File: config.mk
export PLATFORM = ihp-sg13g2
export DESIGN_NAME = scene_sequencer_flat
export DESIGN_NICKNAME = d
export VERILOG_FILES = /design/src/rtl/scene_pkg.sv /design/src/rtl/scene_sequencer_if.sv /design/src/rtl/btn_debounce.sv /design/src/rtl/scene_sequencer.sv /design/src/flat_wrapper.sv
export SDC_FILE = /design/constraint.sdc
export NUM_CORES = 1
export LEC_CHECK = 0
export ABC_AREA = 1
export BUFFER_PORTS_ARGS = -buffer_cell sg13g2_buf_2
export CAP_MARGIN = 0
export CORE_MARGIN = 24
export CORE_UTILIZATION = 30
export CTS_CLUSTER_SIZE = 4
export DETAILED_ROUTE_END_ITERATION = 12
export PLACE_DENSITY = 0.5
export SLEW_MARGIN = 15
export SYNTH_ARGS = -nofsm -noshare
export SYNTH_HDL_FRONTEND = slang
export SYNTH_SLANG_ARGS = --single-unit
File: constraint.sdc
create_clock -name clk -period 2.19 [get_ports clk]
set_input_delay 0.219 -clock clk [delete_from_list [all_inputs] [get_ports clk]]
set_output_delay 0.219 -clock clk [all_outputs]
set_load 0.02 [all_outputs]
File: src/rtl/scene_pkg.sv
// scene_pkg: shared types and default constants for the scene sequencer.
//   state_e   - show state machine encoding (matches the 2-bit scene output)
//   speed_e   - speed selector encoding (x1, x2, x4; 3 is never produced)
//   speed_next/speed_step - speed cycling and per-frame step helpers
package scene_pkg;

  typedef enum logic [1:0] {
    StWait    = 2'd0,
    StFall    = 2'd1,
    StSwallow = 2'd2
  } state_e;

  typedef enum logic [1:0] {
    SpeedX1 = 2'd0,
    SpeedX2 = 2'd1,
    SpeedX4 = 2'd2
  } speed_e;

  localparam int unsigned WAIT_FRAMES    = 128;
  localparam int unsigned SWALLOW_FRAMES = 64;
  localparam int unsigned TEXT_Y_TOP     = 20;
  localparam int unsigned TEXT_Y_END     = 240;

  // x1 -> x2 -> x4 -> x1
  function automatic speed_e speed_next(speed_e s);
    case (s)
      SpeedX1: return SpeedX2;
      SpeedX2: return SpeedX4;
      default: return SpeedX1;
    endcase
  endfunction

  // step = 1 << speed_sel
  function automatic logic [7:0] speed_step(speed_e s);
    case (s)
      SpeedX2: return 8'd2;
      SpeedX4: return 8'd4;
      default: return 8'd1;
    endcase
  endfunction

endpackage

File: src/rtl/scene_sequencer_if.sv
// scene_sequencer_if: bundles the sequencer's timing/button inputs and its
// per-frame animation outputs.
//   vsync, btn_pause, btn_speed, btn_skip : into the sequencer
//   frame_tick, ring_phase, text_y, text_visible, swallow, scene, paused,
//   speed_sel                               : out of the sequencer
// modport slave  - the sequencer side
// modport master - the environment side (timing generator, buttons, datapath)
interface scene_sequencer_if;

  logic       vsync;
  logic       btn_pause;
  logic       btn_speed;
  logic       btn_skip;
  logic       frame_tick;
  logic [7:0] ring_phase;
  logic [9:0] text_y;
  logic       text_visible;
  logic       swallow;
  logic [1:0] scene;
  logic       paused;
  logic [1:0] speed_sel;

  modport slave (
    input  vsync, btn_pause, btn_speed, btn_skip,
    output frame_tick, ring_phase, text_y, text_visible, swallow, scene, paused, speed_sel
  );

  modport master (
    output vsync, btn_pause, btn_speed, btn_skip,
    input  frame_tick, ring_phase, text_y, text_visible, swallow, scene, paused, speed_sel
  );

endinterface

File: src/rtl/btn_debounce.sv
// btn_debounce: conditions one asynchronous push button.
//   clk, rst_n : clock and synchronous active-low reset
//   i_btn      : raw asynchronous button level
//   i_tick     : frame tick; the only moments the button is sampled
//   o_press    : one-cycle pulse (on a tick) when the debounced level rises
module btn_debounce (
  input  logic clk,
  input  logic rst_n,
  input  logic i_btn,
  input  logic i_tick,
  output logic o_press
);

  logic r_sync1;
  logic r_sync2;
  logic r_sample;
  logic r_level;

  always_ff @(posedge clk) begin
    if (!rst_n) begin
      r_sync1  <= 1'b0;
      r_sync2  <= 1'b0;
      r_sample <= 1'b0;
      r_level  <= 1'b0;
    end else begin
      r_sync1 <= i_btn;
      r_sync2 <= r_sync1;
      if (i_tick) begin
        r_sample <= r_sync2;
        // Level only moves when two consecutive tick samples agree.
        if (r_sync2 == r_sample) begin
          r_level <= r_sync2;
        end
      end
    end
  end

  assign o_press = i_tick & r_sync2 & r_sample & ~r_level;

endmodule

File: src/rtl/scene_sequencer.sv
// scene_sequencer: frame-rate controller for the black-hole renderer.
//   clk, rst_n : pixel clock, synchronous active-low reset
//   bus        : vsync and three buttons in; frame_tick, ring_phase, text_y,
//                text_visible, swallow, scene, paused, speed_sel out
// Every output register updates only in the frame_tick cycle, so the pixel
// datapath sees constant parameters for an entire frame.
module scene_sequencer
  import scene_pkg::*;
#(
  parameter int unsigned WaitFrames    = WAIT_FRAMES,
  parameter int unsigned SwallowFrames = SWALLOW_FRAMES,
  parameter int unsigned TextYTop      = TEXT_Y_TOP,
  parameter int unsigned TextYEnd      = TEXT_Y_END
) (
  input  logic              clk,
  input  logic              rst_n,
  scene_sequencer_if.slave  bus
);

  localparam logic [7:0]  WaitLast    = 8'(WaitFrames - 1);
  localparam logic [7:0]  SwallowLast = 8'(SwallowFrames - 1);
  localparam logic [9:0]  TextTop     = 10'(TextYTop);
  localparam logic [10:0] TextEnd     = 11'(TextYEnd);

  logic       r_vsync_q;
  logic       r_frame_tick;
  logic [7:0] r_ring_phase;
  logic [9:0] r_text_y;
  logic       r_text_visible;
  logic       r_swallow;
  state_e     r_state;
  logic       r_paused;
  speed_e     r_speed;
  logic [7:0] r_timer;

  logic       w_press_pause;
  logic       w_press_speed;
  logic       w_press_skip;

  logic [7:0]  w_ring_phase;
  logic [9:0]  w_text_y;
  logic        w_text_visible;
  logic        w_swallow;
  state_e      w_state;
  logic        w_paused;
  speed_e      w_speed;
  logic [7:0]  w_timer;
  logic [7:0]  w_step;
  logic [10:0] w_sum;

  btn_debounce u_db_pause (
    .clk     (clk),
    .rst_n   (rst_n),
    .i_btn   (bus.btn_pause),
    .i_tick  (r_frame_tick),
    .o_press (w_press_pause)
  );

  btn_debounce u_db_speed (
    .clk     (clk),
    .rst_n   (rst_n),
    .i_btn   (bus.btn_speed),
    .i_tick  (r_frame_tick),
    .o_press (w_press_speed)
  );

  btn_debounce u_db_skip (
    .clk     (clk),
    .rst_n   (rst_n),
    .i_btn   (bus.btn_skip),
    .i_tick  (r_frame_tick),
    .o_press (w_press_skip)
  );

  always_ff @(posedge clk) begin
    if (!rst_n) begin
      // vsync_q resets low so a vsync already low at reset cannot make a tick.
      r_vsync_q      <= 1'b0;
      r_frame_tick   <= 1'b0;
      r_ring_phase   <= 8'd0;
      r_text_y       <= TextTop;
      r_text_visible <= 1'b1;
      r_swallow      <= 1'b0;
      r_state        <= StWait;
      r_paused       <= 1'b0;
      r_speed        <= SpeedX1;
      r_timer        <= 8'd0;
    end else begin
      r_vsync_q      <= bus.vsync;
      r_frame_tick   <= r_vsync_q & ~bus.vsync;
      r_ring_phase   <= w_ring_phase;
      r_text_y       <= w_text_y;
      r_text_visible <= w_text_visible;
      r_swallow      <= w_swallow;
      r_state        <= w_state;
      r_paused       <= w_paused;
      r_speed        <= w_speed;
      r_timer        <= w_timer;
    end
  end

  always_comb begin
    w_ring_phase   = r_ring_phase;
    w_text_y       = r_text_y;
    w_text_visible = r_text_visible;
    w_swallow      = r_swallow;
    w_state        = r_state;
    w_paused       = r_paused;
    w_speed        = r_speed;
    w_timer        = r_timer;
    w_step         = 8'd0;
    w_sum          = 11'd0;

    if (r_frame_tick) begin
      // Pause and speed resolve first; the rest of this tick uses the new values.
      if (w_press_pause) begin
        w_paused = ~r_paused;
      end
      if (w_press_speed) begin
        w_speed = speed_next(r_speed);
      end
      w_step = speed_step(w_speed);
      // 11-bit sum so the end-of-fall compare cannot be fooled by a wrap.
      w_sum  = {1'b0, r_text_y} + {3'b000, w_step};

      if (!w_paused) begin
        w_ring_phase = r_ring_phase + w_step;
        w_timer      = r_timer + 8'd1;
      end

      unique case (r_state)
        StWait: begin
          if (w_press_skip || (!w_paused && r_timer == WaitLast)) begin
            w_state = StFall;
            w_timer = 8'd0;
          end
        end
        StFall: begin
          if (w_press_skip || (!w_paused && w_sum >= TextEnd)) begin
            w_state        = StSwallow;
            w_text_y       = TextEnd[9:0];
            w_text_visible = 1'b0;
            w_swallow      = 1'b1;
            w_timer        = 8'd0;
          end else if (!w_paused) begin
            w_text_y = w_sum[9:0];
          end
        end
        StSwallow: begin
          if (w_press_skip || (!w_paused && r_timer == SwallowLast)) begin
            w_state        = StWait;
            w_text_y       = TextTop;
            w_text_visible = 1'b1;
            w_swallow      = 1'b0;
            w_timer        = 8'd0;
          end
        end
        default: begin
          w_state = StWait;
        end
      endcase
    end
  end

  assign bus.frame_tick   = r_frame_tick;
  assign bus.ring_phase   = r_ring_phase;
  assign bus.text_y       = r_text_y;
  assign bus.text_visible = r_text_visible;
  assign bus.swallow      = r_swallow;
  assign bus.scene        = r_state;
  assign bus.paused       = r_paused;
  assign bus.speed_sel    = r_speed;

endmodule

File: src/flat_wrapper.sv
// flat-port wrapper written by rule: the top's interface ports become plain ports
module scene_sequencer_flat import scene_pkg::*;
#(
  parameter int unsigned WaitFrames    = WAIT_FRAMES,
  parameter int unsigned SwallowFrames = SWALLOW_FRAMES,
  parameter int unsigned TextYTop      = TEXT_Y_TOP,
  parameter int unsigned TextYEnd      = TEXT_Y_END
)
  (clk, rst_n, bus_vsync, bus_btn_pause, bus_btn_speed, bus_btn_skip, bus_frame_tick, bus_ring_phase, bus_text_y, bus_text_visible, bus_swallow, bus_scene, bus_paused, bus_speed_sel);
  scene_sequencer_if bus_i ();
  input  logic clk;
  input  logic rst_n;
  input wire logic [$bits(bus_i.vsync)-1:0] bus_vsync;
  input wire logic [$bits(bus_i.btn_pause)-1:0] bus_btn_pause;
  input wire logic [$bits(bus_i.btn_speed)-1:0] bus_btn_speed;
  input wire logic [$bits(bus_i.btn_skip)-1:0] bus_btn_skip;
  output wire logic [$bits(bus_i.frame_tick)-1:0] bus_frame_tick;
  output wire logic [$bits(bus_i.ring_phase)-1:0] bus_ring_phase;
  output wire logic [$bits(bus_i.text_y)-1:0] bus_text_y;
  output wire logic [$bits(bus_i.text_visible)-1:0] bus_text_visible;
  output wire logic [$bits(bus_i.swallow)-1:0] bus_swallow;
  output wire logic [$bits(bus_i.scene)-1:0] bus_scene;
  output wire logic [$bits(bus_i.paused)-1:0] bus_paused;
  output wire logic [$bits(bus_i.speed_sel)-1:0] bus_speed_sel;
  assign bus_i.vsync = bus_vsync;
  assign bus_i.btn_pause = bus_btn_pause;
  assign bus_i.btn_speed = bus_btn_speed;
  assign bus_i.btn_skip = bus_btn_skip;
  assign bus_frame_tick = bus_i.frame_tick;
  assign bus_ring_phase = bus_i.ring_phase;
  assign bus_text_y = bus_i.text_y;
  assign bus_text_visible = bus_i.text_visible;
  assign bus_swallow = bus_i.swallow;
  assign bus_scene = bus_i.scene;
  assign bus_paused = bus_i.paused;
  assign bus_speed_sel = bus_i.speed_sel;
  scene_sequencer #(.WaitFrames(WaitFrames), .SwallowFrames(SwallowFrames), .TextYTop(TextYTop), .TextYEnd(TextYEnd)) u_core (.clk(clk), .rst_n(rst_n), .bus(bus_i));
endmodule
Word level (Yosys, flattened, before mapping)
Cells that the tools add are included.
{ "op_classes": {"n_reduce_logical": 17, "order_cmp": 1, "mul": 0, "shift": 0, "mux": 26, "n_addsub": 3, "n_eq_ne": 14, "div": 0, "n_bitwise": 16} }
{ "op_table": {"columns": ["op", "n"], "rows": [
  ["8-bit two-way mux", 5],
  ["10-bit two-way mux", 3],
  ["8-bit one-hot mux with 3 select lines", 1],
  ["10-bit one-hot mux with 2 select lines", 1],
  ["4-bit AND reduction", 3],
  ["10-bit by 8-bit adder with 11-bit output", 1],
  ["11-bit by 8-bit >= comparator with 1-bit output (second input constant)", 1],
  ["1-bit bitwise AND", 10],
  ["2-bit two-way mux", 5],
  ["8-bit by 1-bit adder with 8-bit output (second input constant)", 1],
  ["8-bit adder", 1],
  ["8-bit by 6-bit equality test with 1-bit output (second input constant)", 1],
  ["8-bit by 7-bit equality test with 1-bit output (second input constant)", 1],
  ["2-bit AND reduction", 4],
  ["2-bit by 1-bit equality test with 1-bit output (second input constant)", 3],
  ["1-bit two-way mux", 6],
  ["2-bit by 1-bit != test with 1-bit output (second input constant)", 3],
  ["1-bit NOT", 6],
  ["2-bit one-hot mux with 3 select lines", 1],
  ["3-bit one-hot mux with 2 select lines", 1],
  ["2-bit equality test (second input constant)", 2],
  ["2-bit logical NOT", 2],
  ["1-bit one-hot mux with 2 select lines", 2],
  ["2-bit one-hot mux with 2 select lines", 1],
  ["6 further kinds", 12]
]} }
{ "word_totals": {"regBits": 47, "output_inout_bits": 26, "inputBits": 6, "wordCells": 99, "ramBits": 0, "memories": 0, "rom_bits": 0, "latchBits": 0} }

Depth between registers and ports, before layout
{ "depth": {"word_depth": 14, "depth_mapped": 26} }

Modules after synthesis
Synthesis repeated with hierarchy kept, for this count alone.
{ "unflattened": {"hier_cells": 308, "hier_area_um2": 4496.0} }
{ "modules_own_cells": {"columns": ["module", "area_each_um2", "instances", "cells_each"], "rows": [
  ["scene_sequencer", 3532.6, 1, 248],
  ["btn_debounce", 321.1, 3, 20]
]} }

Worst setup path before layout
No wires, ideal clock.
{ "synth_path": {"kind": "register -> register", "from": "register u_core.r_frame_tick, in the netlist u_core.bus.frame_tick", "to": "register u_core.r_text_y[1], in the netlist u_core.bus.text_y[1]", "t_arrival_ns": 2.051, "slack_ns": 0.021, "path_stages_with_launch": 24, "synth_period_minus_slack_ns": 2.169, "path_cell_list": "dfrbpq_1 buf_16 nand2_2 nor2b_2 nand3_1 nand2_1 nand3_1 buf_4 xnor2_1 nand2_2 nand2_2 nand4_1 xnor2_1 nand2_1 nand2_2 nand2_2 nand2_2 nand2_2 nand2_2 nand2_2 nand2_2 nand2_1 nand2_2 nor2b_2"} }
{ "synth_via": {"elab_chain_len": 14, "elab_cells_between_ends": 30} }
{ "synth_lines": {"columns": ["item", "line_no", "source"], "rows": [
  ["start, declared", "scene_sequencer.sv:26", "logic r_frame_tick;"],
  ["start signal, assigned", "scene_sequencer.sv:90", "r_frame_tick <= r_vsync_q & ~bus.vsync;"],
  ["1-bit bitwise AND (3 in a row)", "btn_debounce.sv:38", "assign o_press = i_tick & r_sync2 & r_sample & ~r_level;"],
  ["2-bit two-way mux", "scene_sequencer.sv:119", "if (w_press_speed) begin"],
  ["2-bit two-way mux", "scene_sequencer.sv:114", "if (r_frame_tick) begin"],
  ["2-bit equality test or 2-bit by 1-bit equality test with 1-bit output (tied branches)", "scene_pkg.sv:35", "case (s)"],
  ["3-bit one-hot mux with 2 select lines", "scene_pkg.sv:35", null],
  ["8-bit two-way mux", "scene_sequencer.sv:114", null],
  ["10-bit by 8-bit adder with 11-bit output", "scene_sequencer.sv:124", "w_sum = {1'b0, r_text_y} + {3'b000, w_step};"],
  ["11-bit by 8-bit >= comparator with 1-bit output", "scene_sequencer.sv:139", "if (w_press_skip || (!w_paused && w_sum >= TextEnd)) begin"],
  ["1-bit logical AND", "scene_sequencer.sv:139", null],
  ["1-bit logical OR", "scene_sequencer.sv:139", null],
  ["3-bit by 2-bit != test with 1-bit output (no source line) or 10-bit two-way mux (tied branches)", null, null],
  ["4-bit AND reduction (no source line) or 10-bit one-hot mux with 2 select lines (tied branches)", null, null],
  ["end signal, assigned", "scene_sequencer.sv:81", "r_text_y <= TextTop;"],
  ["end signal, assigned", "scene_sequencer.sv:92", "r_text_y <= w_text_y;"],
  ["end, declared", "scene_sequencer.sv:28", "logic [9:0] r_text_y;"]
]} }
Several ways; a longest one is shown, not always the timed one. The select of a mux whose other input is x is not followed.
A chain may end at the register's enable or synchronous reset.

Worst setup path in the final report
{ "layout_path": {"from": "register u_core.u_db_speed.r_sync2", "to": "register u_core.r_text_y[1], in the netlist u_core.bus.text_y[1]"} }
{ "layout_via": {"elab_chain_len": 14, "elab_cells_between_ends": 18} }
{ "layout_lines": {"columns": ["item", "line_no", "source"], "rows": [
  ["start, declared", "btn_debounce.sv:15", "logic r_sync2;"],
  ["start signal, assigned", "btn_debounce.sv:27", "r_sync2 <= r_sync1;"],
  ["1-bit bitwise AND (*) (3 in a row)", "btn_debounce.sv:38", null],
  ["2-bit two-way mux (*)", "scene_sequencer.sv:119", null],
  ["2-bit two-way mux (*)", "scene_sequencer.sv:114", null],
  ["2-bit equality test or 2-bit by 1-bit equality test with 1-bit output (tied branches)", "scene_pkg.sv:35", null],
  ["3-bit one-hot mux with 2 select lines (*)", "scene_pkg.sv:35", null],
  ["8-bit two-way mux (*)", "scene_sequencer.sv:114", null],
  ["10-bit by 8-bit adder with 11-bit output (*)", "scene_sequencer.sv:124", null],
  ["11-bit by 8-bit >= comparator with 1-bit output", "scene_sequencer.sv:139", null],
  ["1-bit logical AND", "scene_sequencer.sv:139", null],
  ["1-bit logical OR", "scene_sequencer.sv:139", null],
  ["3-bit by 2-bit != test with 1-bit output (no source line) or 10-bit two-way mux (tied branches)", null, null],
  ["4-bit AND reduction (no source line) or 10-bit one-hot mux with 2 select lines (tied branches)", null, null]
]} }
Mark *: on every way between the ends. The rest lies on a longest branch, timed or not. The select of a mux whose other input is x is not followed.

==> results.md <==
* Max Cap Violations at 0
* Achievable frequency at 464.5 MHz
* # rows at 31
* TNS Setup at 0 ns
* Die height at 169.5 um
* Post-route ant nets at 0
* Root Driver: buf_4
* Cells after Synth at 296
* Die Wd at 169.5 um
* CTS sink cnt at 47
* Post-DR wirelength/cell at 20.36 um
* R2r setup slk at 0.04 ns
* Crit-path max FO at 8
* CP Launch Type: register
* Number of synthesized register bits at 47
* GRT Residual Overflow at 0
* Syn. warnings at 1
* Worst skew pair latency at 0.23 ns
* Tmin final at 2.153 ns
* Synth area leaders: dfrbpq_1 (52%), nand2_1 (6.4%), nor2_1 (5.9%)
* Max-fanout violation count at 0
* Net Sw Power at 0.0002231 W
* RSZ-0062 raised after global routing: true
* Share of post-route cells with drive strength above 1 at 17.87%
* Share of the synthesized area in the top cell type at 52.03%
* Final period util at 98.31%
* Power per cell area at 289.9 nW/um^2
* DP HPWL at 6393 um
* Area leader, netlist: dfrbpq_1
* Buffers on Ports at 31
* Skew final at 0.006120 ns
* Synthesized cell area at 4425 um^2
* Pre-Repair DR Iteration Count at 4
* Final hold violations at 0
* Worst-Margin Slew at 0.2664 ns
* Synth cell types at 28
* Largest net degree at the start of global routing at 9
* Leak at 571.2 nW
* Seq pwr share at 75.2%
* Power share of the clock group at 22.3%
* Total length of routed wires at 8204 um
* Status: complete, no violations
* Cts bufs inserted at 9
* Vias at 2017
* Layout Nets at 410
* Top delay family on crit path: simple AND/OR/NAND/NOR gates
* Initial drt markers at 103
* Core area at 14230 um^2
* Crit end category: register
* Max H-tree Level at 3
* Headroom to the max-slew limit at 89.38%
* Avg Vias per Cell at 5.005
* GRT Total Usage at 4.059%
* Max-slew violations at 0
* Avg Cell Area, Syn at 14.95 um^2
* Worst VDD drop at 3.384 mV
* # IOs at 32
* CP dominant cell by count: nand2_2
* Kind of critical path: reg -> reg
* Fill cells at 951
* Tap cell count at 0
* Critical path buffers and inverters at 3
* CTS tree: built
* Setup-failing EPs final at 0
* # DRC at 0
* Global-route wire length before repair at 13010 um
* Worst min-delay path class: in -> reg
* N_diodes at 0
* Comb pwr share at 2.5%
* Register area share after synthesis at 52.03%
* Critical path data required time at 2.31 ns
* Cell Int Power at 0.001324 W
* Sw frac at 14.42%
* Longest Clk Path Bufs at 2
* Fin Hold WS at 0.1167 ns
* Crit-path max cell delay at 0.20 ns
* Initial antenna violation count at 0
* Global placer's final weighted congestion at 0.4784
* Vias in the first global route at 2043
* Syn-to-layout area delta at 20.62%
* Reg clk slew, reported paths at 0.05 ns
* DIE AREA at 28720 um^2
* Initial Utilization at 31.10%
* WP data arrival at 2.27 ns
* Slowest cell on the critical path: dfrbpq_2
==> placed cells by master, fill, tap and decap left out <==
| master | count |
|---|---|
| o21ai_1 | 14 |
| buf_1 | 23 |
| nand2b_1 | 2 |
| inv_1 | 45 |
| nor3_1 | 17 |
| buf_8 | 1 |
| nor2_1 | 34 |
| nor2b_2 | 4 |
| and2_1 | 2 |
| and3_1 | 2 |
| nand4_1 | 2 |
| nor2_2 | 2 |
| nor4_1 | 6 |
| a221oi_1 | 2 |
| a21oi_1 | 14 |
| nand3_1 | 20 |
| tiehi | 47 |
| dfrbpq_2 | 3 |
| buf_2 | 33 |
| a22oi_1 | 1 |
| buf_4 | 10 |
| xor2_1 | 1 |
| nand3b_1 | 2 |
| nand2_2 | 16 |
| a21o_1 | 1 |
| a21oi_2 | 1 |
| nor2b_1 | 9 |
| nor3_2 | 2 |
| xnor2_1 | 6 |
| nand2_1 | 37 |
| dfrbpq_1 | 44 |
==> kinds of logic (layout without fill, tap and decap cells) <==
logic type	count (synthesis)	in the layout	synth area share (%)
AND/OR/NAND/NOR	157	157	30.59
buffers and inverters	51	112	7.667
flip-flops	47	47	52.03
AO/OA/AOI/OAI	33	33	7.256
XOR/XNOR	7	7	2.296
other	1	47	0.1640
==> final timing paths <==
check,to,cells after the start,start
max,u_core.bus.text_y[1],26,u_core.u_db_speed.r_sync2
min,u_core.bus.frame_tick,2,bus_vsync
max reg2reg,u_core.bus.text_y[1],26,u_core.u_db_speed.r_sync2
min reg2reg,u_core.u_db_pause.r_sync2,2,u_core.u_db_pause.r_sync1
==> layer usage <==
layer   GRT usage (%)  wire length (um)
Metal5              0                 0
Metal4              0               127
Metal3          6.334              3475
Metal2          10.35              4600
==> power groups by stage <==
stage | Combinational (W) | Clock, W | Sequential [W]
after floorplan | 0.0000260 | 0 | 0.00118
after global placement | 0.0000378 | 0 | 0.00118
after detailed placement | 0.0000381 | 0 | 0.00118
after CTS | 0.0000383 | 0.000367 | 0.00116
after global routing | 0.0000451 | 0.000398 | 0.00116
final | 0.0000384 | 0.000345 | 0.00116
==> layout make-up <==
type | instances | area (um^2) | area share [%]
sequential | 47 | 2308 | 43.24
multi-input combinational | 197 | 1809 | 33.89
timing repair buffer | 58 | 504.4 | 9.449
tie | 47 | 341.1 | 6.390
inverter | 44 | 239.5 | 4.487
clock buffer | 9 | 130.6 | 2.447
clock inverter | 1 | 5.443 | 0.1020
==> through the flow <==
step / setup WS (ns) / total power (W) / util, % / std cells / area [um^2]
after floorplan: 0.02053 / 0.001205 / - / 342 / 4759
after global placement: 0.06071 / 0.001217 / 35.87 / 386 / 5104
after detailed placement: 0.01640 / 0.001217 / 35.87 / 386 / 5104
after CTS: 0.001601 / 0.001568 / 36.87 / 397 / 5247
after global routing: -0.1390 / 0.001605 / 37.51 / 403 / 5338
final: 0.03710 / 0.001548 / 37.51 / 403 / 5338
==> repair_timing <==
item	CTS	global route
resized for setup	0	12
hold buffers	0	0
pin swaps	1	6
setup endpoints to repair	2	23
setup buffers	1	7
==> cell usage after synthesis, drive strengths merged <==
cell type / number
a21oi: 15
a22oi: 1
nor2b: 13
nor4: 6
o21ai: 14
nand2: 53
nor2: 36
xnor2: 6
xor2: 1
tiehi: 1
and2: 2
nand4: 2
buf: 7
a21o: 1
nor3: 19
inv: 44
a221oi: 2
and3: 2
nand3b: 2
dfrbpq: 47
nand2b: 2
nand3: 20
==> state kept, by name (all words and copies together), names as in the netlist, 2 cells and up <==
| name | flops |
|---|---|
| u_core.r_timer | 8 |
| u_core.bus.scene | 2 |
| u_core.bus.speed_sel | 2 |
| u_core.bus.text_y | 10 |
| u_core.bus.ring_phase | 8 |
Note: power is estimated with default switching activity, not from simulation.
